===== src/rtl/adc_dac_sequencer.sv =====
// ---------------------------------------------------------------------------
// adc_dac_sequencer
//
// Per-sample scheduler for the ADC -> DAC/PWM datapath. A free-running
// divider produces a sample tick. On each tick the sequencer converts the
// enabled channels in order (CH0 first, then CH1) through spi2adc and latches
// each result. It then drives one dac_load pulse per frame with the selected
// channel's sample. Ticks that arrive mid-frame and conversions that never
// complete are reported through sticky flags.
//
// Parameters
//   CLK_DIV  sysclk cycles per sample tick (2..65535)
//   TIMEOUT  cycles spent waiting for adc_valid before a conversion is dropped
//
// Ports
//   sysclk       in   system clock, all logic on the rising edge
//   reset_n      in   asynchronous active-low reset
//   enable       in   run divider / allow new frames (0 holds divider at 0)
//   ch_mask[1:0] in   bit0 = sample CH0, bit1 = sample CH1
//   dac_src      in   channel that feeds dac_data (0 = CH0, 1 = CH1)
//   clr_err      in   synchronous clear of overrun / timeout_err
//   adc_start    out  one-cycle start pulse to spi2adc
//   adc_channel  out  channel select to spi2adc
//   adc_data     in   conversion result from spi2adc
//   adc_valid    in   data_valid level from spi2adc (rising edge = event)
//   ch0_sample   out  last good CH0 result
//   ch1_sample   out  last good CH1 result
//   dac_data     out  word to spi2dac / pwm
//   dac_load     out  one-cycle load pulse to spi2dac / pwm
//   sample_tick  out  one-cycle divider tick
//   busy         out  high whenever the sequencer is not idle
//   overrun      out  sticky: a tick arrived while busy
//   timeout_err  out  sticky: a conversion timed out
// ---------------------------------------------------------------------------
module adc_dac_sequencer #(
  parameter int CLK_DIV = 5000,
  parameter int TIMEOUT = 1023
) (
  input  logic       sysclk,
  input  logic       reset_n,
  input  logic       enable,
  input  logic [1:0] ch_mask,
  input  logic       dac_src,
  input  logic       clr_err,
  output logic       adc_start,
  output logic       adc_channel,
  input  logic [9:0] adc_data,
  input  logic       adc_valid,
  output logic [9:0] ch0_sample,
  output logic [9:0] ch1_sample,
  output logic [9:0] dac_data,
  output logic       dac_load,
  output logic       sample_tick,
  output logic       busy,
  output logic       overrun,
  output logic       timeout_err
);

  localparam logic [15:0] DIV_LAST = 16'(CLK_DIV - 1);
  localparam int WAIT_W = (TIMEOUT < 2) ? 1 : $clog2(TIMEOUT + 1);
  localparam logic [WAIT_W-1:0] WAIT_LAST = WAIT_W'(TIMEOUT);

  typedef enum logic [2:0] {
    ST_IDLE,
    ST_START,
    ST_WAIT,
    ST_STORE,
    ST_LOAD
  } state_t;

  state_t            state;
  state_t            state_d;
  logic              channel;
  logic              channel_d;
  logic [WAIT_W-1:0] wait_cnt;
  logic [WAIT_W-1:0] wait_cnt_d;
  logic [15:0]       div_cnt;
  logic              adc_valid_q;
  logic              vld_rise;
  logic              store_en;
  logic              tmo_set;
  logic              overrun_set;
  logic              go_ch1;
  logic [9:0]        dac_sel;
  logic [9:0]        dac_hold;

  // Sample-rate divider: counts 0..CLK_DIV-1 while enabled. Dropping enable
  // parks it at 0, so the first tick after re-enabling is a full period away.
  always_ff @(posedge sysclk or negedge reset_n) begin
    if (!reset_n) begin
      div_cnt <= '0;
    end else if (!enable) begin
      div_cnt <= '0;
    end else if (div_cnt == DIV_LAST) begin
      div_cnt <= '0;
    end else begin
      div_cnt <= div_cnt + 16'd1;
    end
  end

  assign sample_tick = enable && (div_cnt == DIV_LAST);

  // Delayed copy of adc_valid. It is used only to find the rising edge, because
  // spi2adc holds data_valid high for more than one cycle.
  always_ff @(posedge sysclk or negedge reset_n) begin
    if (!reset_n) begin
      adc_valid_q <= 1'b0;
    end else begin
      adc_valid_q <= adc_valid;
    end
  end

  assign vld_rise = adc_valid & ~adc_valid_q;

  // FSM state, current channel and WAIT-state cycle counter.
  always_ff @(posedge sysclk or negedge reset_n) begin
    if (!reset_n) begin
      state    <= ST_IDLE;
      channel  <= 1'b0;
      wait_cnt <= '0;
    end else begin
      state    <= state_d;
      channel  <= channel_d;
      wait_cnt <= wait_cnt_d;
    end
  end

  // After a channel finishes (stored or timed out), CH1 follows CH0 only if
  // CH1 is still enabled at that moment. Otherwise the frame goes to LOAD.
  assign go_ch1 = !channel && ch_mask[1];

  // Next-state logic. The first channel of a frame is the lowest set mask bit.
  // A timeout takes the same next-channel decision as a normal store, but does
  // not write to the sample register.
  always_comb begin
    state_d    = state;
    channel_d  = channel;
    wait_cnt_d = wait_cnt;
    store_en   = 1'b0;
    tmo_set    = 1'b0;
    case (state)
      ST_IDLE: begin
        if (sample_tick && (ch_mask != 2'b00)) begin
          state_d   = ST_START;
          channel_d = ~ch_mask[0];
        end
      end
      ST_START: begin
        wait_cnt_d = '0;
        state_d    = ST_WAIT;
      end
      ST_WAIT: begin
        if (vld_rise) begin
          state_d = ST_STORE;
        end else if (wait_cnt == WAIT_LAST) begin
          tmo_set = 1'b1;
          if (go_ch1) begin
            channel_d = 1'b1;
            state_d   = ST_START;
          end else begin
            state_d = ST_LOAD;
          end
        end else begin
          wait_cnt_d = wait_cnt + WAIT_W'(1);
        end
      end
      ST_STORE: begin
        store_en = 1'b1;
        if (go_ch1) begin
          channel_d = 1'b1;
          state_d   = ST_START;
        end else begin
          state_d = ST_LOAD;
        end
      end
      ST_LOAD: begin
        state_d = ST_IDLE;
      end
      default: begin
        state_d = ST_IDLE;
      end
    endcase
  end

  assign adc_start   = (state == ST_START);
  assign dac_load    = (state == ST_LOAD);
  assign busy        = (state != ST_IDLE);
  assign adc_channel = channel;

  // Per-channel result registers. They change only on a successful conversion,
  // so a timed-out channel keeps its previous good value.
  always_ff @(posedge sysclk or negedge reset_n) begin
    if (!reset_n) begin
      ch0_sample <= '0;
      ch1_sample <= '0;
    end else if (store_en) begin
      if (channel) begin
        ch1_sample <= adc_data;
      end else begin
        ch0_sample <= adc_data;
      end
    end
  end

  // dac_data must already be valid in the LOAD cycle, including a sample that
  // was written in the STORE cycle just before. So during LOAD it shows the
  // live selection. That selection is also captured so that dac_data stays
  // stable between loads.
  assign dac_sel  = dac_src ? ch1_sample : ch0_sample;
  assign dac_data = dac_load ? dac_sel : dac_hold;

  always_ff @(posedge sysclk or negedge reset_n) begin
    if (!reset_n) begin
      dac_hold <= '0;
    end else if (state == ST_LOAD) begin
      dac_hold <= dac_sel;
    end
  end

  // Sticky error flags. A set event wins over clr_err in the same cycle, so
  // an error is never lost.
  assign overrun_set = sample_tick && (state != ST_IDLE);

  always_ff @(posedge sysclk or negedge reset_n) begin
    if (!reset_n) begin
      overrun     <= 1'b0;
      timeout_err <= 1'b0;
    end else begin
      if (overrun_set) begin
        overrun <= 1'b1;
      end else if (clr_err) begin
        overrun <= 1'b0;
      end
      if (tmo_set) begin
        timeout_err <= 1'b1;
      end else if (clr_err) begin
        timeout_err <= 1'b0;
      end
    end
  end

endmodule

===== config.mk =====
export PLATFORM = ihp-sg13g2
export DESIGN_NAME = adc_dac_sequencer
export DESIGN_NICKNAME = d
export VERILOG_FILES = /design/src/rtl/adc_dac_sequencer.sv
export SDC_FILE = /design/constraint.sdc
export NUM_CORES = 1
export LEC_CHECK = 0
export BUFFER_PORTS_ARGS = -buffer_cell sg13g2_buf_2
export CELL_PAD_IN_SITES_DETAIL_PLACEMENT = 2
export CELL_PAD_IN_SITES_GLOBAL_PLACEMENT = 2
export CORE_ASPECT_RATIO = 1.4
export CORE_MARGIN = 20
export CORE_UTILIZATION = 38
export CTS_CLUSTER_DIAMETER = 50
export DETAILED_ROUTE_END_ITERATION = 6
export GPL_ROUTABILITY_DRIVEN = 0
export HOLD_SLACK_MARGIN = 0.15
export PLACE_DENSITY_LB_ADDON = 0.08
export SLEW_MARGIN = 20
export SYNTH_ARGS = -nofsm -noshare
export SYNTH_HDL_FRONTEND = slang
export SYNTH_SLANG_ARGS = --single-unit

===== constraint.sdc =====
create_clock -name sysclk -period 1.4 [get_ports sysclk]
set_clock_uncertainty 0.1 [all_clocks]
set_input_delay 0.28 -clock sysclk [delete_from_list [all_inputs] [get_ports sysclk]]
set_output_delay 0.28 -clock sysclk [all_outputs]
set_load 0.005 [all_outputs]

=== After elaboration in Yosys (flattened, before gate mapping) ===
Cells that the tools add are included.

* Word-level logic and storage cells: 68
* Output and inout port bits: 37
* Register bits after elaboration: 63
* Input port bits: 18

* Reduce and logical (&&, ||, !) cells: 17
* $add $sub $neg: 2
* Bitwise logic cells: 4
* Equal/unequal tests: 11
* Muxes and demuxes: 24

{| class="wikitable"
|+ Operator list
! operator !! number
|-
| 10-bit 2-to-1 mux || 4
|-
| 16-bit 2-to-1 mux || 2
|-
| 10-bit case mux with 2 select lines || 1
|-
| 16-bit by 1-bit adder with 16-bit output, second input constant || 1
|-
| 16-bit by 13-bit == test with 1-bit output, second input constant || 1
|-
| 3-bit 2-to-1 mux || 4
|-
| 3-bit case mux with 4 select lines || 1
|-
| 1-bit 2-to-1 mux || 11
|-
| 10-bit by 1-bit adder with 10-bit output, second input constant || 1
|-
| 10-bit == test, second input constant || 1
|-
| 2-bit inequality test, second input constant || 4
|-
| 2-bit nonzero test || 4
|-
| 3-bit by 2-bit == test with 1-bit output, second input constant || 2
|-
| 2-bit AND reduction || 3
|-
| 3-bit nonzero test || 2
|-
| 1-bit logical AND || 4
|-
| 4-bit AND reduction || 1
|-
| 3-bit by 1-bit == test with 1-bit output, second input constant || 1
|-
| 3-bit == test, second input constant || 1
|-
| 3-bit zero test || 1
|-
| 3-bit inequality test, second input constant || 1
|-
| 1-bit NOT || 3
|-
| 1-bit case mux with 3 select lines || 1
|-
| 3-bit AND reduction || 1
|-
| 2 further kinds || 2
|}

=== Logic depth before layout (Yosys ltp) ===
Gate-level depths: netlist (run 1).

* Depth after elaboration: 6
* Depth in mapped cells: 7
* Depth with buffers taken out: 5

=== Worst setup path before layout (run 1) ===
No wires, ideal clock.

* Path kind: reg2reg
* Start point: reg div_cnt[0]
* End point: reg div_cnt[14]
* Path slack: 0.216 ns
* Library setup time: 0.122 ns
* Arrival time: 0.962 ns
* Buffers on the path: 0
* Stages on the path, launching flop included: 6
* Clock period less this slack: 1.184 ns
* Required time: 1.178 ns
* Path through: dfrbpq_1 nand3_1 nor4_2 nand3_1 xor2_1 nor2_1

* Cells in the longest elaborated chain, start to end: 3
* Elaborated cells between the ends (all ways): 4
* Classes of those cells: 1 x add/sub; 1 x eq/ne; 2 x mux

{| class="wikitable"
|+ Ends and longest elaborated chain
! what !! RTL line !! RTL
|-
| from (decl) || 77 || <nowiki>logic [15:0] div_cnt;</nowiki>
|-
| from (signal assigned) || 97 || <nowiki>div_cnt <= div_cnt + 16'd1;</nowiki>
|-
| 16-bit by 1-bit adder with 16-bit output / 16-bit by 13-bit == test with 1-bit output (equally long branches) || 97, 94 ||
|-
| 16-bit 2-to-1 mux * || 94 || <nowiki>end else if (div_cnt == DIV_LAST) begin</nowiki>
|-
| 16-bit 2-to-1 mux * || 92 || <nowiki>end else if (!enable) begin</nowiki>
|}

Mark *: on every way between the ends. The rest lies on a longest branch, timed or not.
A chain may end at the register's enable or synchronous reset.

=== Worst setup path after layout (run 1) ===
* Start point: reg state[0]
* End point: reg dac_hold[1]

* Cells in the longest elaborated chain, start to end: 2

{| class="wikitable"
|+ Ends and longest elaborated chain
! what !! RTL line !! RTL
|-
| from (decl) || 71 || <nowiki>state_t state;</nowiki>
|-
| from (signal assigned) || 122 || <nowiki>state <= state_d;</nowiki>
|-
| 3-bit == test || 215 || <nowiki>end else if (state == ST_LOAD) begin</nowiki>
|-
| 10-bit 2-to-1 mux || -- ||
|-
| to (signal assigned) || 216 || <nowiki>dac_hold <= dac_sel;</nowiki>
|-
| to (decl) || 85 || <nowiki>logic [9:0] dac_hold;</nowiki>
|}

Every way passes these cells.

==> results.ini, run 1 <==
[grt]
grt_pass1_wl_um=19400
grt_pass1_vias=2823
grt_max_degree=17
track_usage_pct=7.17
antenna_found_initial=0
gr-total-overflow=0

[clock_tree]
clkLatencyLatePin_ns=0.34
clock_sinks=63
numCtsBuffers=17
cts_tree=done
path_clk_slew_ns=0.03
h-tree-depth=4
clock_path_buffers=2
cts_root_buf=buf_4

[pwr]
power.total_mw=6.51
vdd_drop_max_v=0.0141
leakagePower_nw=438
power.density_nw_per_um2=922

[floorplan]
floorplan.initialDensity_pct=39.0
core-area_um2=13500
pin_count=55
die_w_um=139
die_area_um2=24900
dieHeight_um=179
rows=36
tap_cells=0

[setup_path]
crit_path_top_delay_cell=dfrbpq_2
cp_common_cell=buf_2
cp.arrival_ns=1.66
cp_cell_sequence=nor2_2 > nand2_2 > buf_8 > buf_8 > o21ai_1 > buf_1 > buf_2 > buf_2 > buf_2 > buf_2 > buf_2 > buf_1 > buf_1 > buf_1
path_max_fanout=3
crit_path_start_kind=flip-flop
required_ns=1.52
end_kind=flip-flop
critPathKind=flip-flop to flip-flop
critPathMaxStageDelay_ns=0.19

[timing]
worst_pin_slew_ns=0.338
setup_ws_ns=-0.139
relSlewSlack_pct=86.5
setup_viol=12
grt_setup_unrepaired=yes
fin_crit_ns=1.54
drv_fanout=1
hold_viol_final=0
finalCritPeriodShare_pct=110
slew_viol_final=0
fmax_mhz=650

[logic_synthesis]
ys_warn_count=1
synth_ff_type=dfrbpq_1
synth_area_leaders=dfrbpq_1, mux2_1, o21ai_1, nor2_1, nand2_1
synth_area_um2=5250
avgSynthCellArea_um2=18.8
syn-num-nets=297
synth_cells=279
synth_comb_area_leader=simple AND/OR/NAND/NOR gates
synth-simple-area-share_pct=19.1
synth_cell_type_count=26
yosysTopAreaCellShare_pct=58.8
muxShareOfSynthArea_pct=7.26
yosysTopAreaCell=dfrbpq_1
ys_seq_area_share_pct=58.8
synth-xor-area-share_pct=3.87
ys_seq_elements=63
synth-compound-area-share_pct=8.74

[drt]
antenna_left=0
drc_errors=0
via_per_inst=5.84
first_iter_violations=102
routed_wl_um=12600
routedWlPerCell_um=29.1
vias=2525
dr.pass1.iters=4

[final_layout]
area_delta_synth_final_pct=34.5
fin_cells=432
mostFrequentLayoutCell=buf_2
final_layout_size_suffix_gt1_share_pct=28.0
final_cell_mix=buf_2, dfrbpq_1, buf_1
final_nets=451
n_antenna_cell=0

[placement]
place_ws_ns=0.0461
port_buffers=54
dp_cells=354
dp_hpwl_um=8460

[run_status]
failed_checks=fanout limit, setup timing
status=finished with violations

[run]
cap_violations=0

[worst_hold_path]
min-delay-path-class=flip-flop to flip-flop

-- cell usage after synthesis, types with 5 or more instances --
cell type and n:
a21oi_1 15, and2_1 8, buf_1 6, dfrbpq_1 63
inv_1 8, mux2_1 21, nand2_1 26, nand2b_1 6
nand3_1 10, nand4_1 6, nor2_1 29, nor2b_1 12
nor4_1 5, o21ai_1 30, xnor2_1 7, xor2_1 7
-- metal layers --
| layer | track usage (%) | routed length [um] |
|---|---|---|
| Metal5 | 0 | 0 |
| Metal4 | 0.0383 | 104 |
| Metal2 | 20.3 | 7560 |
| Metal3 | 9.84 | 4930 |
-- layout make-up --
cell class	instances	area (um^2)
clock buffer	17	392
clock inverter	1	5.44
fill	832	6390
inverter	8	43.5
multi-input combinational	199	2100
sequential	63	3110
timing repair buffer	144	1410
-- state kept, by name, indices dropped and copies added (netlist names), 3 cells and up --
signal,count
div_cnt,16
state,3
ch1_sample,10
dac_hold,10
wait_cnt,10
ch0_sample,10
-- where the power goes --
| part | internal, mW | switching (mW) |
|---|---|---|
| Clock | 0.863 | 0.524 |
| Sequential | 3.17 | 0.227 |
| Combinational | 0.932 | 0.797 |
| Total | 4.96 | 1.55 |
-- worst paths after layout --
path / startpoint / endpoint / slack (ns) / cells after the start
worst max-delay path: state[0]$_DFFE_PN0P_ / dac_hold[1]$_DFF_PN0_ / -0.14 / 14
worst min-delay path: div_cnt[0]$_DFF_PN0_ / div_cnt[0]$_DFF_PN0_ / 0.19 / 1
worst max register to register: state[0]$_DFFE_PN0P_ / dac_hold[1]$_DFF_PN0_ / -0.14 / 14
worst min register to register: div_cnt[0]$_DFF_PN0_ / div_cnt[0]$_DFF_PN0_ / 0.19 / 1
max in group asynchronous: reset_n / state[0]$_DFFE_PN0P_ / 0.36 / 4
min in group asynchronous: reset_n / wait_cnt[2]$_DFFE_PN0P_ / 0.45 / 2
-- critical path: cells and delay by family, from the launching register on --
kind                   cells  cell delay [ns]
flip-flops                 1             0.19
AND/OR/NAND/NOR            2             0.16
buffers and inverters     11             0.84
AO/OA/AOI/OAI              1             0.13
-- per-stage QoR --
step / util [%] / setup TNS [ns] / hold WS [ns] / cell area, um^2
finish: 52.5 / -0.993 / 0.188 / 7060
global route: 52.5 / -2.17 / 0.207 / 7060
CTS: 51.6 / -0.595 / 0.199 / 6940
detailed placement: 44.1 / 0 / 0.190 / 5930
global placement: 44.1 / 0 / 0.182 / 5930
floorplan: - / 0 / 0.170 / 5250
-- repair_timing --
action | 4_1_cts | 5_1_grt
setup buffers | 32 | 13
endpoints found under the hold margin | 34 | 0
pin swaps | 15 | 11
setup endpoints to repair | 13 | 23
hold buffers | 17 | 0
gates resized for setup | 20 | 17
-- logic make-up after synthesis --
family / count (synthesis)
buffers and inverters: 17
xor gates and xnor gates: 14
muxes: 21
and+or+nand+nor: 115
DFF: 63
AOI/OAI and AO/OA: 49
Power figures use the tool's default switching activity.
==> run 2, diff against run 1 <==
Settings changed: ABC_AREA set to 1, CORE_UTILIZATION 38 to 36.
==> run 2 against run 1 <==
  * The flow still finishes with violations (fanout limit, setup timing)
  * Clock power is 3% higher
  * Wire length is 45% higher
  * Sequential share of layout area is 4.4 points lower
  * Flip-flop and latch count stayed put
  * Cell count is 23% higher
  * Clock-buffer cell count stayed put
  * Worst hold slack worse by 0.0019 ns
  * Critical endpoint is now dac_data[1]
  * Largest cell class unchanged
==> results.ini, run 2 <==
[floorplan]
core-area_um2=13700
pin_count=55
die_w_um=141
rows=36
floorplan.initialDensity_pct=37.8
tap_cells=0
dieHeight_um=182
die_area_um2=25700

[logic_synthesis]
yosysTopAreaCell=dfrbpq_1
synth_area_leaders=dfrbpq_1, o21ai_1, nand2_1, nor2_1, inv_1
ys_seq_elements=63
syn-num-nets=333
synth_cell_type_count=22
synth_area_um2=5180
ys_warn_count=1
synth_ff_type=dfrbpq_1
synth_cells=315
yosysTopAreaCellShare_pct=59.6
ys_seq_area_share_pct=59.6
synth.most_common_cell=dfrbpq_1
synthTopCellsByCount=dfrbpq_1, o21ai_1, inv_1
avgSynthCellArea_um2=16.4

[setup_path]
critPathKind=flip-flop to output pin
r2r_cells=12
required_ns=1.02
crit-reg2reg-capture=state[2]$_DFFE_PN0P_
worstSetupStartpoint=state[1]$_DFFE_PN0P_
path_max_fanout=3
cp.arrival_ns=1.16
rrSetupSlack_ns=-0.14
crit_path_start_kind=flip-flop
crit_path_end=dac_data[1]
end_kind=output pin
rr_startpoint=div_cnt[9]$_DFF_PN0_

[drt]
via_per_inst=5.93
antenna_left=0
drc_errors=0
wl_metal4_um=560
routedWlPerCell_um=34.2
first_iter_violations=150
routed_wl_um=18200
wl_metal3_um=6400
vias=3161
metal2_length_um=11200
dr.pass1.iters=4

[timing]
hold_viol_final=0
worst_pin_slew_ns=0.227
slew_viol_final=0
finalCritPeriodShare_pct=110
fmax_mhz=647
drv_fanout=1
hold-worst-slack_ns=0.186
relSlewSlack_pct=91.0
fin_crit_ns=1.54
setup_viol=29
setup_ws_ns=-0.145
grt_setup_unrepaired=yes
setup-tns-final_ns=-2.43

[pwr]
vdd_drop_max_v=0.0104
power.total_mw=7.24
power.density_nw_per_um2=920
leakagePower_nw=417

[clock_tree]
clock_sinks=63
numCtsBuffers=17
h-tree-depth=4
cts_tree=done
path_clk_slew_ns=0.03
clkLatencyLatePin_ns=0.33
cts_root_buf=buf_4
clock_path_buffers=2

[final_layout]
area_delta_synth_final_pct=51.9
final_layout_size_suffix_gt1_share_pct=34.1
final_cell_mix=buf_1, buf_2, dfrbpq_1
fillers=836
largest_reg_flops=16
final_nets=552
n_antenna_cell=0
fin_cells=533
largest-register=div_cnt
final_core_util_pct=57.3
mostFrequentLayoutCell=buf_1

[grt]
grt_pass1_vias=3214
antenna_found_initial=0
grt_pass1_wl_um=23600
gr-total-overflow=0
grt_max_degree=17
track_usage_pct=8.33

[worst_hold_path]
min-delay-path-class=primary input to flip-flop

[placement]
port_buffers=54
dp_cells=405
dp_hpwl_um=8550

[run_status]
status=finished with violations
failed_checks=fanout limit, setup timing

[run]
cap_violations=0

run 2: cell count changes in the layout (fill, tap and decap cells not counted), sizes merged, moves of 7 or more:
cell / before / now
buf: 144 / 209
inv: 9 / 39
mux2: 21 / 0
nor3: 4 / 23
nand2: 26 / 43
o21ai: 30 / 42
nand2b: 6 / 17
xnor2: 7 / 0
xor2: 7 / 0
run 2: worst min path at each step:
stage	from	to	cells past startpoint
6_report	enable	div_cnt[12]$_DFF_PN0_	5
5_1_grt	enable	div_cnt[12]$_DFF_PN0_	5
4_1_cts	enable	div_cnt[7]$_DFF_PN0_	5
3_5_place_dp	div_cnt[0]$_DFF_PN0_	div_cnt[0]$_DFF_PN0_	1
3_3_place_gp	div_cnt[0]$_DFF_PN0_	div_cnt[0]$_DFF_PN0_	1
2_1_floorplan	div_cnt[0]$_DFF_PN0_	div_cnt[0]$_DFF_PN0_	1
run 2: layer usage:
metal,up-vias,share of wire [%],GRT usage (%)
Metal3,65,35,11.2
Metal5,-,0,0
Metal4,0,3.1,0
Metal2,1580,62,23.5
Metal1,1516,-,-
run 2: kinds of logic (layout without fill, tap and decap cells):
family | count (synthesis) | after routing | synth area share (%)
compound gates | 62 | 62 | 11.0
buf+inv | 46 | 264 | 5.12
flops | 63 | 63 | 59.6
simple gates | 144 | 144 | 24.3
run 2: layout make-up:
type	instances	area (um^2)	area share (%)
clock buffer	17	392	4.98
clock inverter	1	5.44	0.0692
timing repair buffer	208	2080	26.5
multi-input combinational	206	2040	25.9
sequential	63	3110	39.6
inverter	38	230	2.93
run 2: timing repair:
| action | CTS | global route |
|---|---|---|
| pin swaps | 4 | 17 |
| setup endpoints to repair | 21 | 41 |
| hold endpoints to repair | 34 | 0 |
| gates resized for setup | 54 | 44 |
| setup buffers | 82 | 40 |
| hold buffers | 16 | 0 |
run 2: critical path, stage by stage, from the launching register on:
cell and delay, ns:
dfrbpq_2 0.20, inv_4 0.03, and3_2 0.20, buf_8 0.11, buf_16 0.07, a21oi_2 0.06
buf_1 0.09, buf_2 0.08
run 2: power breakdown:
| part | switching (mW) | total, mW | internal, mW |
|---|---|---|---|
| sequential | 0.276 | 3.39 | 3.11 |
| clock | 0.567 | 1.43 | 0.863 |
| combinational | 1.24 | 2.41 | 1.17 |
run 2: metrics by stage:
| step | worst slack (ns) | area [um^2] |
|---|---|---|
| after floorplan | 0.00780 | 5180 |
| after global placement | 0.0420 | 5990 |
| after detailed placement | -0.0372 | 5990 |
| after CTS | -0.106 | 7510 |
| after global routing | -0.222 | 7860 |
| final | -0.145 | 7860 |
==> run 3, diff against run 2 <==
Settings changed: CORE_ASPECT_RATIO 1.4 to unset, GPL_TIMING_DRIVEN set to 0.
==> run 3 against run 2 <==
  * The run still ends with fanout limit, setup timing unresolved
  * Wire length rose by 6.8%
  * Non-clock buffer count rose by 23
  * Cell area rose by 2.2%
  * Setup slack got worse by 0.12 ns
  * Critical endpoint is now dac_hold[4]$_DFF_PN0_
  * Highest routed layer is now Metal5
==> results.ini, run 3 (synthesis results as in run 2) <==
[timing]
relSlewSlack_pct=87.9
hold-worst-slack_ns=0.194
setup-tns-final_ns=-4.18
setup_ws_ns=-0.268
hold_viol_final=0
worst_pin_slew_ns=0.302
grt_setup_unrepaired=yes
slew_viol_final=0
setup_viol=38
drv_fanout=1
fin_crit_ns=1.67
fmax_mhz=599
finalCritPeriodShare_pct=119

[grt]
grt_pass1_wl_um=25400
grt_pass1_vias=3397
metal3_usage_pct=12.6
metal2_usage_pct=24.7
gr-total-overflow=0
track_usage_pct=9.01
grt_max_degree=17
busiest_layer=Metal2
use_metal4_pct=0.230
antenna_found_initial=0

[drt]
dr.pass1.iters=4
first_iter_violations=206
routedWlPerCell_um=35.0
routed_wl_um=19400
via_per_inst=6.07
antenna_left=0
drc_errors=0
vias=3377

[setup_path]
crit_path_start_kind=flip-flop
cp.arrival_ns=1.79
critPathKind=flip-flop to flip-flop
critPathMaxStageDelay_ns=0.20
path_max_fanout=7
cp_cell_sequence=inv_4 > and3_2 > buf_2 > buf_8 > buf_16 > a21oi_2 > buf_1 > buf_1 > buf_1 > buf_2 > buf_8 > buf_8 > buf_2 > buf_2 > buf_1
end_kind=flip-flop
crit_path_top_delay_cell=dfrbpq_2
required_ns=1.52

[final_layout]
fin_cells=556
mostFrequentLayoutCell=buf_1
n_antenna_cell=0
final_layout_size_suffix_gt1_share_pct=31.8
area_delta_synth_final_pct=55.2
final_nets=575
largest-register=div_cnt
final_cell_mix=buf_1, buf_2, dfrbpq_1
largest_reg_flops=16

[clock_tree]
clock_path_buffers=2
clkLatencyLatePin_ns=0.34
cts_tree=done
h-tree-depth=4
clock_sinks=63
numCtsBuffers=17
path_clk_slew_ns=0.03
cts_root_buf=buf_4

[floorplan]
pin_count=55
dieHeight_um=160
die_w_um=160
die_area_um2=25600
core-area_um2=14000
floorplan.initialDensity_pct=37.0
rows=31
tap_cells=0

[pwr]
power.density_nw_per_um2=908
vdd_drop_max_v=0.0206
leakagePower_nw=423
power.total_mw=7.29

[placement]
dp_hpwl_um=9210
port_buffers=53
dp_cells=389

[worst_hold_path]
min-delay-path-class=flip-flop to flip-flop

[run_status]
status=finished with violations
failed_checks=fanout limit, setup timing

[run]
cap_violations=0

==> run 3: cell count changes in the layout (fill, tap and decap cells not counted), moves of 3 or more <==
cell      change
buf_1        +23
nor2_1        +6
nor2_2        -6
dfrbpq_1      +4
dfrbpq_2      -4
nor2b_1       -3
nor2b_2       +3
nor3_1        -3
nor3_2        +3
==> run 3: what timing repair did <==
| action | CTS | global route |
|---|---|---|
| setup buffers | 118 | 46 |
| endpoints found under the setup margin | 29 | 55 |
| hold buffers | 16 | 0 |
| endpoints found under the hold margin | 32 | 0 |
| pin swaps | 18 | 22 |
| resized for setup | 56 | 54 |
==> run 3: layer usage <==
metal / up-vias / wire length, um
Metal2: 1716 / 11300
Metal4: 2 / 682
Metal5: - / 6
Metal1: 1563 / -
Metal3: 96 / 7400
==> run 3: final timing paths <==
kind	start	endpoint	slack [ns]	cells after the start
hold / removal	wait_cnt[2]$_DFFE_PN0P_	wait_cnt[2]$_DFFE_PN0P_	0.19	2
min in group asynchronous	reset_n	dac_hold[5]$_DFF_PN0_	0.36	3
hold reg to reg	wait_cnt[2]$_DFFE_PN0P_	wait_cnt[2]$_DFFE_PN0P_	0.19	2
setup reg to reg	state[0]$_DFFE_PN0P_	dac_hold[4]$_DFF_PN0_	-0.27	15
setup / recovery	state[0]$_DFFE_PN0P_	dac_hold[4]$_DFF_PN0_	-0.27	15
max in group asynchronous	reset_n	ch0_sample[4]$_DFFE_PN0P_	0.15	5
==> run 3: per-stage QoR <==
| stage | utilization (%) | area, um^2 | worst slack (ns) |
|---|---|---|---|
| 2_1_floorplan | - | 5180 | 0.00780 |
| 3_3_place_gp | 40.4 | 5660 | -0.255 |
| 3_5_place_dp | 41.5 | 5810 | -0.346 |
| 4_1_cts | 54.0 | 7560 | -0.0944 |
| 5_1_grt | 57.4 | 8030 | -0.304 |
| 6_report | 57.4 | 8030 | -0.268 |
==> run 3: layout make-up <==
| class | instances | area [um^2] |
|---|---|---|
| fillers | 867 | 5970 |
| inverters | 38 | 240 |
| flip-flops and latches | 63 | 3110 |
| multi-input cells | 206 | 2040 |
| plain buffers | 7 | 67.1 |
| clock inverters | 1 | 5.44 |
| repair buffers | 224 | 2190 |
| clock buffers | 17 | 392 |
==> run 3: power breakdown <==
group	switching, mW	internal (mW)
Sequential	0.260	3.11
Clock	0.577	0.863
Combinational	1.25	1.22
==> run 3: critical path: cells and delay by family, from the launching register on <==
family | cells | cell delay [ns]
AO/OA/AOI/OAI | 1 | 0.07
buffers and inverters | 13 | 1.01
flip-flops | 1 | 0.20
AND/OR/NAND/NOR | 1 | 0.17
